==> src/rtl/seq_divider_pkg.sv <==
// Shared types and helpers for the sequential divider: FSM state encoding and
// two's-complement utilities that work for any operand width up to MAX_W.
package div_pkg;

  localparam int MAX_W = 32;

  typedef enum logic [1:0] {
    IDLE  = 2'd0,
    EXEC  = 2'd1,
    FIXUP = 2'd2,
    DONE  = 2'd3
  } state_t;

  // All-ones mask covering the low 'width' bits (width = MAX_W gives all ones).
  function automatic logic [MAX_W-1:0] width_mask(input int unsigned width);
    logic [MAX_W:0] one_hot;
    one_hot = (MAX_W + 1)'(1) << width;
    return one_hot[MAX_W-1:0] - MAX_W'(1);
  endfunction

  // Two's-complement negation confined to 'width' bits.
  function automatic logic [MAX_W-1:0] neg2c(input logic [MAX_W-1:0] value,
                                             input int unsigned width);
    return (~value + MAX_W'(1)) & width_mask(width);
  endfunction

  // Magnitude of a 'width'-bit operand; MIN maps to 2^(width-1), which still
  // fits in 'width' unsigned bits.
  function automatic logic [MAX_W-1:0] abs_val(input logic [MAX_W-1:0] value,
                                               input logic is_signed,
                                               input int unsigned width);
    logic neg;
    neg = is_signed & (|(value & (MAX_W'(1) << (width - 1))));
    return neg ? neg2c(value, width) : (value & width_mask(width));
  endfunction

endpackage

==> src/rtl/seq_divider_if.sv <==
// Request/result bundle between the ALU sequencer (master) and the divider (slave).
interface seq_divider_if #(
  parameter int WIDTH = 16
) ();

  logic             start;
  logic             is_signed;
  logic [WIDTH-1:0] dividend;
  logic [WIDTH-1:0] divisor;
  logic             busy;
  logic             done;
  logic [WIDTH-1:0] quotient;
  logic [WIDTH-1:0] remainder;
  logic             div_by_zero;
  logic             overflow;

  modport master (
    output start, is_signed, dividend, divisor,
    input  busy, done, quotient, remainder, div_by_zero, overflow
  );

  modport slave (
    input  start, is_signed, dividend, divisor,
    output busy, done, quotient, remainder, div_by_zero, overflow
  );

endinterface

==> src/rtl/seq_divider_restoring_step.sv <==
// One radix-2 restoring division step: shift in the next dividend bit,
// trial-subtract the divisor and keep or restore the partial remainder.
module div_restoring_step #(
  parameter int WIDTH = 16
) (
  input  logic [WIDTH:0]   rem_in,
  input  logic             next_bit,
  input  logic [WIDTH-1:0] divisor_mag,
  output logic [WIDTH:0]   rem_out,
  output logic             q_bit
);

  logic [WIDTH+1:0] diff;

  // Trial subtraction; the top bit of the widened difference is the borrow.
  always_comb begin
    // NOTE: every output gets a default first so no path leaves it unassigned (no latch).
    rem_out = '0;
    q_bit   = 1'b0;
    diff    = {rem_in, next_bit} - {2'b00, divisor_mag};
    q_bit   = ~diff[WIDTH+1];
    rem_out = q_bit ? diff[WIDTH:0] : {rem_in[WIDTH-1:0], next_bit};
  end

endmodule

==> src/rtl/seq_divider.sv <==
// Multi-cycle signed/unsigned integer divider, one quotient bit per cycle,
// with start/busy/done handshake and divide-by-zero / signed-overflow flags.
module seq_divider
  import div_pkg::*;
#(
  parameter int WIDTH = 16
) (
  input  logic           clk,
  input  logic           rstn,
  seq_divider_if.slave   bus
);

  localparam int CNT_W = $clog2(WIDTH + 1);
  localparam logic [WIDTH-1:0] MIN_VAL = {1'b1, {(WIDTH-1){1'b0}}};

  state_t           state;
  logic [CNT_W-1:0] cnt;
  logic [WIDTH:0]   rem_q;     // partial remainder, one extra bit for the borrow
  logic [WIDTH-1:0] acc;       // dividend bits shift out, quotient bits shift in
  logic [WIDTH-1:0] dvs_mag;
  logic             q_neg;
  logic             r_neg;
  logic             ovf_pend;

  logic [WIDTH:0]   rem_next;
  logic             q_bit;

  logic             dvd_neg;
  logic             dvs_neg;
  logic [WIDTH-1:0] dvd_abs;
  logic [WIDTH-1:0] dvs_abs;

  div_restoring_step #(.WIDTH(WIDTH)) u_step (
    .rem_in      (rem_q),
    .next_bit    (acc[WIDTH-1]),
    .divisor_mag (dvs_mag),
    .rem_out     (rem_next),
    .q_bit       (q_bit)
  );

  // Operand sign and magnitude decode used on the capture edge.
  always_comb begin
    dvd_neg = bus.is_signed & bus.dividend[WIDTH-1];
    dvs_neg = bus.is_signed & bus.divisor[WIDTH-1];
    dvd_abs = WIDTH'(abs_val(MAX_W'(bus.dividend), bus.is_signed, WIDTH));
    dvs_abs = WIDTH'(abs_val(MAX_W'(bus.divisor), bus.is_signed, WIDTH));
  end

  // Control FSM, iteration datapath and registered outputs.
  // NOTE: sequential state uses non-blocking assignments so every register
  // samples pre-edge values regardless of statement order.
  always_ff @(posedge clk or negedge rstn) begin
    if (!rstn) begin
      state           <= IDLE;
      cnt             <= '0;
      rem_q           <= '0;
      acc             <= '0;
      dvs_mag         <= '0;
      q_neg           <= 1'b0;
      r_neg           <= 1'b0;
      ovf_pend        <= 1'b0;
      bus.busy        <= 1'b0;
      bus.done        <= 1'b0;
      bus.quotient    <= '0;
      bus.remainder   <= '0;
      bus.div_by_zero <= 1'b0;
      bus.overflow    <= 1'b0;
    end else begin
      case (state)
        IDLE, DONE: begin
          bus.done <= 1'b0;
          if (bus.start) begin
            if (bus.divisor == '0) begin
              state           <= DONE;
              bus.done        <= 1'b1;
              bus.quotient    <= '1;
              bus.remainder   <= bus.dividend;
              bus.div_by_zero <= 1'b1;
              bus.overflow    <= 1'b0;
            end else begin
              state    <= EXEC;
              bus.busy <= 1'b1;
              cnt      <= CNT_W'(WIDTH);
              rem_q    <= '0;
              acc      <= dvd_abs;
              dvs_mag  <= dvs_abs;
              q_neg    <= dvd_neg ^ dvs_neg;
              r_neg    <= dvd_neg;
              ovf_pend <= bus.is_signed && (bus.dividend == MIN_VAL) &&
                          (bus.divisor == '1);
            end
          end else begin
            state <= IDLE;
          end
        end

        EXEC: begin
          rem_q <= rem_next;
          acc   <= {acc[WIDTH-2:0], q_bit};
          cnt   <= cnt - CNT_W'(1);
          if (cnt == CNT_W'(1)) begin
            state <= FIXUP;
          end
        end

        FIXUP: begin
          state           <= DONE;
          bus.busy        <= 1'b0;
          bus.done        <= 1'b1;
          bus.quotient    <= q_neg ? WIDTH'(neg2c(MAX_W'(acc), WIDTH)) : acc;
          bus.remainder   <= r_neg ? WIDTH'(neg2c(MAX_W'(rem_q[WIDTH-1:0]), WIDTH))
                                   : rem_q[WIDTH-1:0];
          bus.div_by_zero <= 1'b0;
          bus.overflow    <= ovf_pend;
        end

        default: state <= IDLE;
      endcase
    end
  end

endmodule

==> src/flat_wrapper.sv <==
// flat-port wrapper written by rule: the top's interface ports become plain ports
module seq_divider_flat import div_pkg::*;
#(
  parameter int WIDTH = 16
)
  (clk, rstn, bus_start, bus_is_signed, bus_dividend, bus_divisor, bus_busy, bus_done, bus_quotient, bus_remainder, bus_div_by_zero, bus_overflow);
  seq_divider_if #(.WIDTH(WIDTH)) bus_i ();
  input  logic clk;
  input  logic rstn;
  input wire logic [$bits(bus_i.start)-1:0] bus_start;
  input wire logic [$bits(bus_i.is_signed)-1:0] bus_is_signed;
  input wire logic [$bits(bus_i.dividend)-1:0] bus_dividend;
  input wire logic [$bits(bus_i.divisor)-1:0] bus_divisor;
  output wire logic [$bits(bus_i.busy)-1:0] bus_busy;
  output wire logic [$bits(bus_i.done)-1:0] bus_done;
  output wire logic [$bits(bus_i.quotient)-1:0] bus_quotient;
  output wire logic [$bits(bus_i.remainder)-1:0] bus_remainder;
  output wire logic [$bits(bus_i.div_by_zero)-1:0] bus_div_by_zero;
  output wire logic [$bits(bus_i.overflow)-1:0] bus_overflow;
  assign bus_i.start = bus_start;
  assign bus_i.is_signed = bus_is_signed;
  assign bus_i.dividend = bus_dividend;
  assign bus_i.divisor = bus_divisor;
  assign bus_busy = bus_i.busy;
  assign bus_done = bus_i.done;
  assign bus_quotient = bus_i.quotient;
  assign bus_remainder = bus_i.remainder;
  assign bus_div_by_zero = bus_i.div_by_zero;
  assign bus_overflow = bus_i.overflow;
  seq_divider #(.WIDTH(WIDTH)) u_core (.clk(clk), .rstn(rstn), .bus(bus_i));
endmodule
==> config.mk <==
export PLATFORM = ihp-sg13g2
export DESIGN_NAME = seq_divider_flat
export DESIGN_NICKNAME = d
export VERILOG_FILES = /design/src/rtl/seq_divider_pkg.sv /design/src/rtl/seq_divider_if.sv /design/src/rtl/seq_divider_restoring_step.sv /design/src/rtl/seq_divider.sv /design/src/flat_wrapper.sv
export SDC_FILE = /design/constraint.sdc
export NUM_CORES = 1
export LEC_CHECK = 0
export ABC_AREA = 1
export BUFFER_PORTS_ARGS = -buffer_cell sg13g2_buf_2
export CAP_MARGIN = 20
export CORE_ASPECT_RATIO = 0.8
export CORE_MARGIN = 20
export CORE_UTILIZATION = 54
export CTS_CLUSTER_DIAMETER = 120
export DETAILED_ROUTE_END_ITERATION = 12
export HOLD_SLACK_MARGIN = 0.1
export MAX_ROUTING_LAYER = Metal4
export PLACE_DENSITY = 0.9
export RECOVER_POWER = 100
export SYNTH_ARGS = -nofsm -noshare
export SYNTH_HDL_FRONTEND = slang
export SYNTH_SLANG_ARGS = --single-unit
==> constraint.sdc <==
create_clock -name clk -period 1.8 [get_ports clk]
set_input_delay 0.27 -clock clk [delete_from_list [all_inputs] [get_ports clk]]
set_output_delay 0.27 -clock clk [all_outputs]
set_load 0.01 [all_outputs]
==> out/results.ini, run 1 <==
[yosys]
synth.largest_area_cell = dfrbpq_1
synth_seq_cells = 95
synth.top_cells.by_count = 124 x nand2_1, 100 x inv_1, 95 x dfrbpq_1
synth_compound_area_frac = 0.167
synth_flop_cell = dfrbpq_1
synth_most_common_cell = nand2_1
synth_mux_area_frac = 0.0135
synth_nets = 801
synthTopCellsByArea = dfrbpq_1 43%, nand2_1 8.4%, o21ai_1 7.2%
syn_area_per_cell_um2 = 14.0
ys_types = 33
yosysSeqAreaShare = 0.433
synth_warnings = 1
synthCells = 765
synth_area_mm2 = 0.0107
synthSimpleGateAreaFrac = 0.222
synth_comb_area_leader = simple AND/OR/NAND/NOR gates
synthXorXnorAreaFrac = 0.0676
synth_top_area_frac = 0.433

[routing]
routedWlPerCell_um = 36.2
routed_wl_um = 43200
detail-route-antenna-nets = 0
drtIter0Drc = 1241
drtPass1Iterations = 8
drc = 0
routed_via_density = 7.19
vias = 8582

[grt]
grt_max_degree = 17
top_usage_layer = Metal2
grt_pass1_wl_um = 51800
metal2_usage = 0.337
antenna_found_initial = 0
metal4_usage = 0.0326
grt-ovfl-total = 0
grtUsagemetal3 = 0.196
grt_util_all_layers = 0.189
grt_pass1_vias = 7294

[sta]
rsz0062_at_grt = true
max_freq_ghz = 0.342
slew_viol_final = 0
hold_viol_final = 0
fin_crit_sh = 1.62
fin_crit_ns = 2.92
worst_pin_slew_ns = 0.357
max-slew-margin-rel = 0.858
setup-tns-final_ns = -44.41
finClkSkew_ns = 0.00764
holdWs_ns = 0.208
drv_fanout = 1
setup_viol_count_final = 94
finalWorstSetupSlack_ns = -1.12

[placed_design]
gp_congestion = 0.642
placed_cell_area_mm2 = 0.0125
port_buffers = 71
pre_cts_ws_ns = -0.514
placed_cells = 980
hpwl_um = 19100

[finish]
antenna_cells = 0
final_util = 0.827
final_area_mm2 = 0.0158
layout-drive-gt1-share = 0.189
final_cells = 1193
n_fill_cell = 596
nets = 1216
area_growth_pct = 46.7

[floorplanning]
pin_count = 72
rows = 32
core-area_mm2 = 0.0190
die_w_um = 198
die_area_mm2 = 0.0328
initial_core_util = 0.564
n_tap_cell = 0
die_h_um = 166

[clock_tree]
clk_latency_ns = 0.31
cts.clk_slew.worst_paths_ns = 0.03
cts_inserted_buffers = 17
cts_buffer_depth = 2
postCtsHoldBufs = 0
htree_levels = 4
clock_sinks = 95
cts_tree = built
cts_root_buf = buf_8

[pwr]
irDropWorstVdd_mv = 34.3
clkPwrFrac = 0.166
sw_frac_of_total = 0.392
seq_power_share = 0.333
power.switching_mw = 5.20
power_density_mw_per_mm2 = 842
comb_power_share = 0.502
finalPower_mw = 13.3
p_leak_nw = 377
internal_power_mw = 8.07

[outcome]
violations = max-fanout violations, negative setup slack
outcome = finished with violations

[critical_path]
crit_type = reg -> reg
endpoint_kind = register
crit_required_ns = 1.95
cp-start-kind = register
arrival_ns = 3.07
path_max_fanout = 6

[job]
max-cap-violations = 0

[hold_path]
hp-class = in -> reg

layout make-up:
cell class              instances  area (µm²)  share of cell area
multi-input cells             525        5350               0.339
inverters                     106         691              0.0439
clock buffers                  31         851              0.0540
clock inverters                 1        5.44            0.000345
flip-flops and latches         95        4660               0.296
repair buffers                435        4200               0.266
worst paths after layout:
check | from | end | slack, ns | cells past startpoint
setup / recovery | u_core.dvs_mag[0] | u_core.rem_q[9] | -1.12 | 25
hold / removal | bus_dividend[13] | u_core.acc[13] | 0.21 | 3
setup reg to reg | u_core.dvs_mag[0] | u_core.rem_q[9] | -1.12 | 25
hold reg to reg | u_core.bus.overflow | u_core.bus.overflow | 0.29 | 2
max in group asynchronous | rstn | u_core.rem_q[5] | 0.85 | 3
min in group asynchronous | rstn | u_core.acc[3] | 0.31 | 1
layer usage:
| layer | part of all wire | vias to the layer above | wire, µm |
|---|---|---|---|
| Metal5 | 0 | - | 0 |
| Metal4 | 0.24 | 0 | 10200 |
| Metal3 | 0.39 | 1268 | 16900 |
| Metal2 | 0.37 | 3881 | 16100 |
| Metal1 | - | 3433 | - |
cells in the final DEF (no fill, tap or decap), types with 38 or more instances in the layout:
| cell | instances |
|---|---|
| nand2_1 | 91 |
| a22oi_1 | 38 |
| buf_1 | 366 |
| o21ai_1 | 85 |
| nand3_1 | 45 |
| nand2_2 | 46 |
| dfrbpq_1 | 90 |
| inv_1 | 87 |
| buf_2 | 40 |
| xnor2_1 | 38 |
sequential cells by signal (all words and copies together) (netlist names):
name	count
u_core.bus.done	1
u_core.bus.div_by_zero	1
u_core.cnt	5
u_core.dvs_mag	16
u_core.state	2
u_core.bus.remainder	16
u_core.bus.busy	1
u_core.bus.overflow	1
u_core.bus.quotient	16
u_core.q_neg	1
u_core.ovf_pend	1
u_core.rem_q	17
u_core.acc	16
u_core.r_neg	1
critical path, cell delays in order (launching register included):
cell and delay [ns]:
dfrbpq_1 0.21, inv_2 0.06, nor2_2 0.04, o21ai_1 0.19, nand2_2 0.12, nand2_2 0.07, nand2_2 0.07, nand3_1 0.07
nand3_1 0.13, nand2_2 0.08, nand3_1 0.13, nand2_2 0.08, nand3_1 0.14, nand2_2 0.08, nand3_1 0.18, nand2_2 0.07
nand3_1 0.13, nand2_2 0.07, nand2_2 0.08, nand2_2 0.05, nand2_2 0.07, nand2_2 0.09, nor2_2 0.08, buf_8 0.11
a22oi_1 0.23, nand2_2 0.16
power groups by stage:
stage	clock network, mW	logic (mW)	registers, mW
floorplan	0	2.82	4.16
global placement	0	3.77	4.26
detailed placement	0	3.93	4.29
CTS	2.11	4.91	4.28
global route	2.26	6.84	4.44
finish	2.20	6.66	4.42
kinds of logic after synthesis:
family                    after synthesis
AOI/OAI and AO/OA                     185
xor gates and xnor gates               50
buffers and inverters                 145
DFF                                    95
muxes                                   8
and+or+nand+nor                       282
what timing repair did:
action | CTS | global route
resized for setup | 65 | 97
endpoints found under the setup margin | 92 | 94
pin swaps | 31 | 68
setup buffers | 147 | 84
Note: power is estimated with default switching activity, not from simulation.
==> inputs of run 2 (changes only) <==
Settings changed: CELL_PAD_IN_SITES_DETAIL_PLACEMENT set to 1, CELL_PAD_IN_SITES_GLOBAL_PLACEMENT set to 1, CORE_UTILIZATION 54 to 42.
==> run 2 against run 1 <==
The flow still finishes with violations (max-fanout violations, negative setup slack); sequential share of layout area fell by 1.3 points; core utilization fell by 17 points; power rose by 8.5%; wire length rose by 25%; critical path type unchanged; register-to-register slack got worse by 0.15 ns; die area rose by 22%; combinational power rose by 15%.
==> out/results.ini, run 2 (synthesized netlist as in run 1, its figures left out) <==
[outcome]
outcome = finished with violations
violations = max-fanout violations, negative setup slack

[pwr]
power_density_mw_per_mm2 = 872  ; +3.5%
seq_power_share = 0.309  ; -0.024
internal_power_mw = 8.35  ; +3.4%
sw_frac_of_total = 0.420  ; +0.0282
power.switching_mw = 6.05  ; +16%
p_leak_nw = 485  ; +29%
finalPower_mw = 14.4  ; +8.5%
irDropWorstVdd_mv = 38.4  ; +12%
comb_power_share = 0.532  ; +0.030
clkPwrFrac = 0.159  ; -0.007

[floorplanning]
initial_core_util = 0.430  ; -0.134
n_tap_cell = 0  ; unchanged
core-area_mm2 = 0.0250  ; +31%
die_h_um = 183  ; +10%
rows = 37  ; +16%
die_w_um = 219  ; +11%
die_area_mm2 = 0.0400  ; +22%
pin_count = 72  ; unchanged

[sta]
worst_pin_slew_ns = 0.395  ; +0.0383 ns
finClkSkew_ns = 0.0265  ; +0.0189 ns
fin_crit_sh = 1.70  ; +0.0808
drv_fanout = 1  ; unchanged
max_freq_ghz = 0.326  ; -4.7%
finalWorstSetupSlack_ns = -1.27  ; -0.145 ns
max-slew-margin-rel = 0.842  ; -0.0153
setup_viol_count_final = 94  ; unchanged
hold_viol_final = 0  ; unchanged
slew_viol_final = 0  ; unchanged
setup-tns-final_ns = -60.77  ; -16.36 ns
rsz0062_at_grt = true
fin_crit_ns = 3.07  ; +0.145 ns

[finish]
layout-drive-gt1-share = 0.181  ; -0.00742
final_cells = 1275  ; +6.9%
largest_register = u_core.rem_q
antenna_cells = 0  ; unchanged
final_common_cell = buf_1
final_area_mm2 = 0.0165  ; +4.8%
final_cell_mix = 437 x buf_1, 93 x nand2_1, 89 x dfrbpq_1
nets = 1298  ; +6.7%
largest_reg_flops = 17  ; unchanged
area_growth_pct = 53.8

[clock_tree]
cts_inserted_buffers = 17  ; unchanged
cts_buffer_depth = 2  ; unchanged
clock_sinks = 95  ; unchanged
cts.clk_slew.worst_paths_ns = 0.03  ; about the same
postCtsHoldBufs = 0  ; unchanged
clk_latency_ns = 0.33  ; +0.02 ns
cts_root_buf = buf_8
htree_levels = 4  ; unchanged
cts_tree = built

[critical_path]
cp-start-kind = register
crit_required_ns = 1.98  ; +0.03 ns
arrival_ns = 3.24  ; +0.17 ns
slowest_delay_ns = 0.20  ; -0.03 ns
slowest_stage = nand3_1
path_max_fanout = 8  ; +2
crit_type = reg -> reg
cpMostUsedCell = nand2_2
endpoint_kind = register

[grt]
grt-ovfl-total = 0  ; unchanged
grt_pass1_wl_um = 70200  ; +35%
grt_util_all_layers = 0.221  ; +0.0315
antenna_found_initial = 0  ; unchanged
grt_max_degree = 17  ; unchanged
grt_pass1_vias = 8457  ; +16%

[routing]
drtPass1Iterations = 5  ; -3
routedWlPerCell_um = 42.4  ; +17%
vias = 9185  ; +7.0%
routed_via_density = 7.20  ; +0.14%
drc = 0  ; unchanged
detail-route-antenna-nets = 0  ; unchanged
drtIter0Drc = 1195  ; -3.7%
routed_wl_um = 54100  ; +25%

[placed_design]
gp_congestion = 0.633  ; -1.4%
placed_cells = 993  ; +1.3%
placed_cell_area_mm2 = 0.0127  ; +1.0%
hpwl_um = 22000  ; +15%
port_buffers = 71  ; unchanged

[job]
max-cap-violations = 0  ; unchanged

[hold_path]
hp-class = in -> reg

run 2: stage by stage:
stage	hold WS [ns]	worst slack [ns]	utilization
2_1_floorplan	0.276	-0.168	-
3_5_place_dp	0.283	-0.605	0.507
6_report	0.215	-1.27	0.661
3_3_place_gp	0.281	-0.506	0.507
4_1_cts	0.183	-0.482	0.634
5_1_grt	0.203	-1.45	0.661
run 2: cell type report:
class	instances	area, µm²
clock buffers	31	851
clock inverters	1	5.44
fillers	1790	8460
inverters	106	695
multi-input cells	525	5330
flip-flops and latches	95	4660
repair buffers	517	4960
run 2: timing repair:
action | 4_1_cts | 5_1_grt
resized for setup | 92 | 84
setup buffers | 217 | 73
endpoints found under the hold margin | 0 | 0
endpoints found under the setup margin | 94 | 94
pin swaps | 51 | 33
run 2: critical path, delay by kind of cell (launching register included):
family | cells | cell delay (ns)
compound gates | 2 | 0.20
flops | 1 | 0.19
simple gates | 20 | 2.26
buf+inv | 3 | 0.28
run 2: layer usage:
layer | vias to the layer above | global-route usage | wire (µm)
Metal5 | - | - | 0
Metal2 | 4469 | 0.429 | 24000
Metal3 | 1117 | 0.206 | 20100
Metal1 | 3599 | - | -
Metal4 | 0 | 0.0306 | 10000
run 2: power by group through the flow:
stage,sequential [mW],combinational (mW),clock (mW)
floorplan,4.16,2.82,0
global placement,4.25,3.85,0
detailed placement,4.28,4.06,0
CTS,4.28,5.79,2.18
global route,4.49,7.95,2.37
finish,4.45,7.65,2.29
run 2: worst paths after layout:
kind	from	endpoint	slack [ns]	depth (start not counted)
worst max-delay path	u_core.dvs_mag[1]	u_core.rem_q[10]	-1.27	25
min in group asynchronous	rstn	u_core.bus.done	0.27	1
worst min-delay path	bus_dividend[7]	u_core.acc[7]	0.22	3
worst min register to register	u_core.bus.div_by_zero	u_core.bus.div_by_zero	0.29	2
max in group asynchronous	rstn	u_core.rem_q[0]	0.85	3
worst max register to register	u_core.dvs_mag[1]	u_core.rem_q[10]	-1.27	25
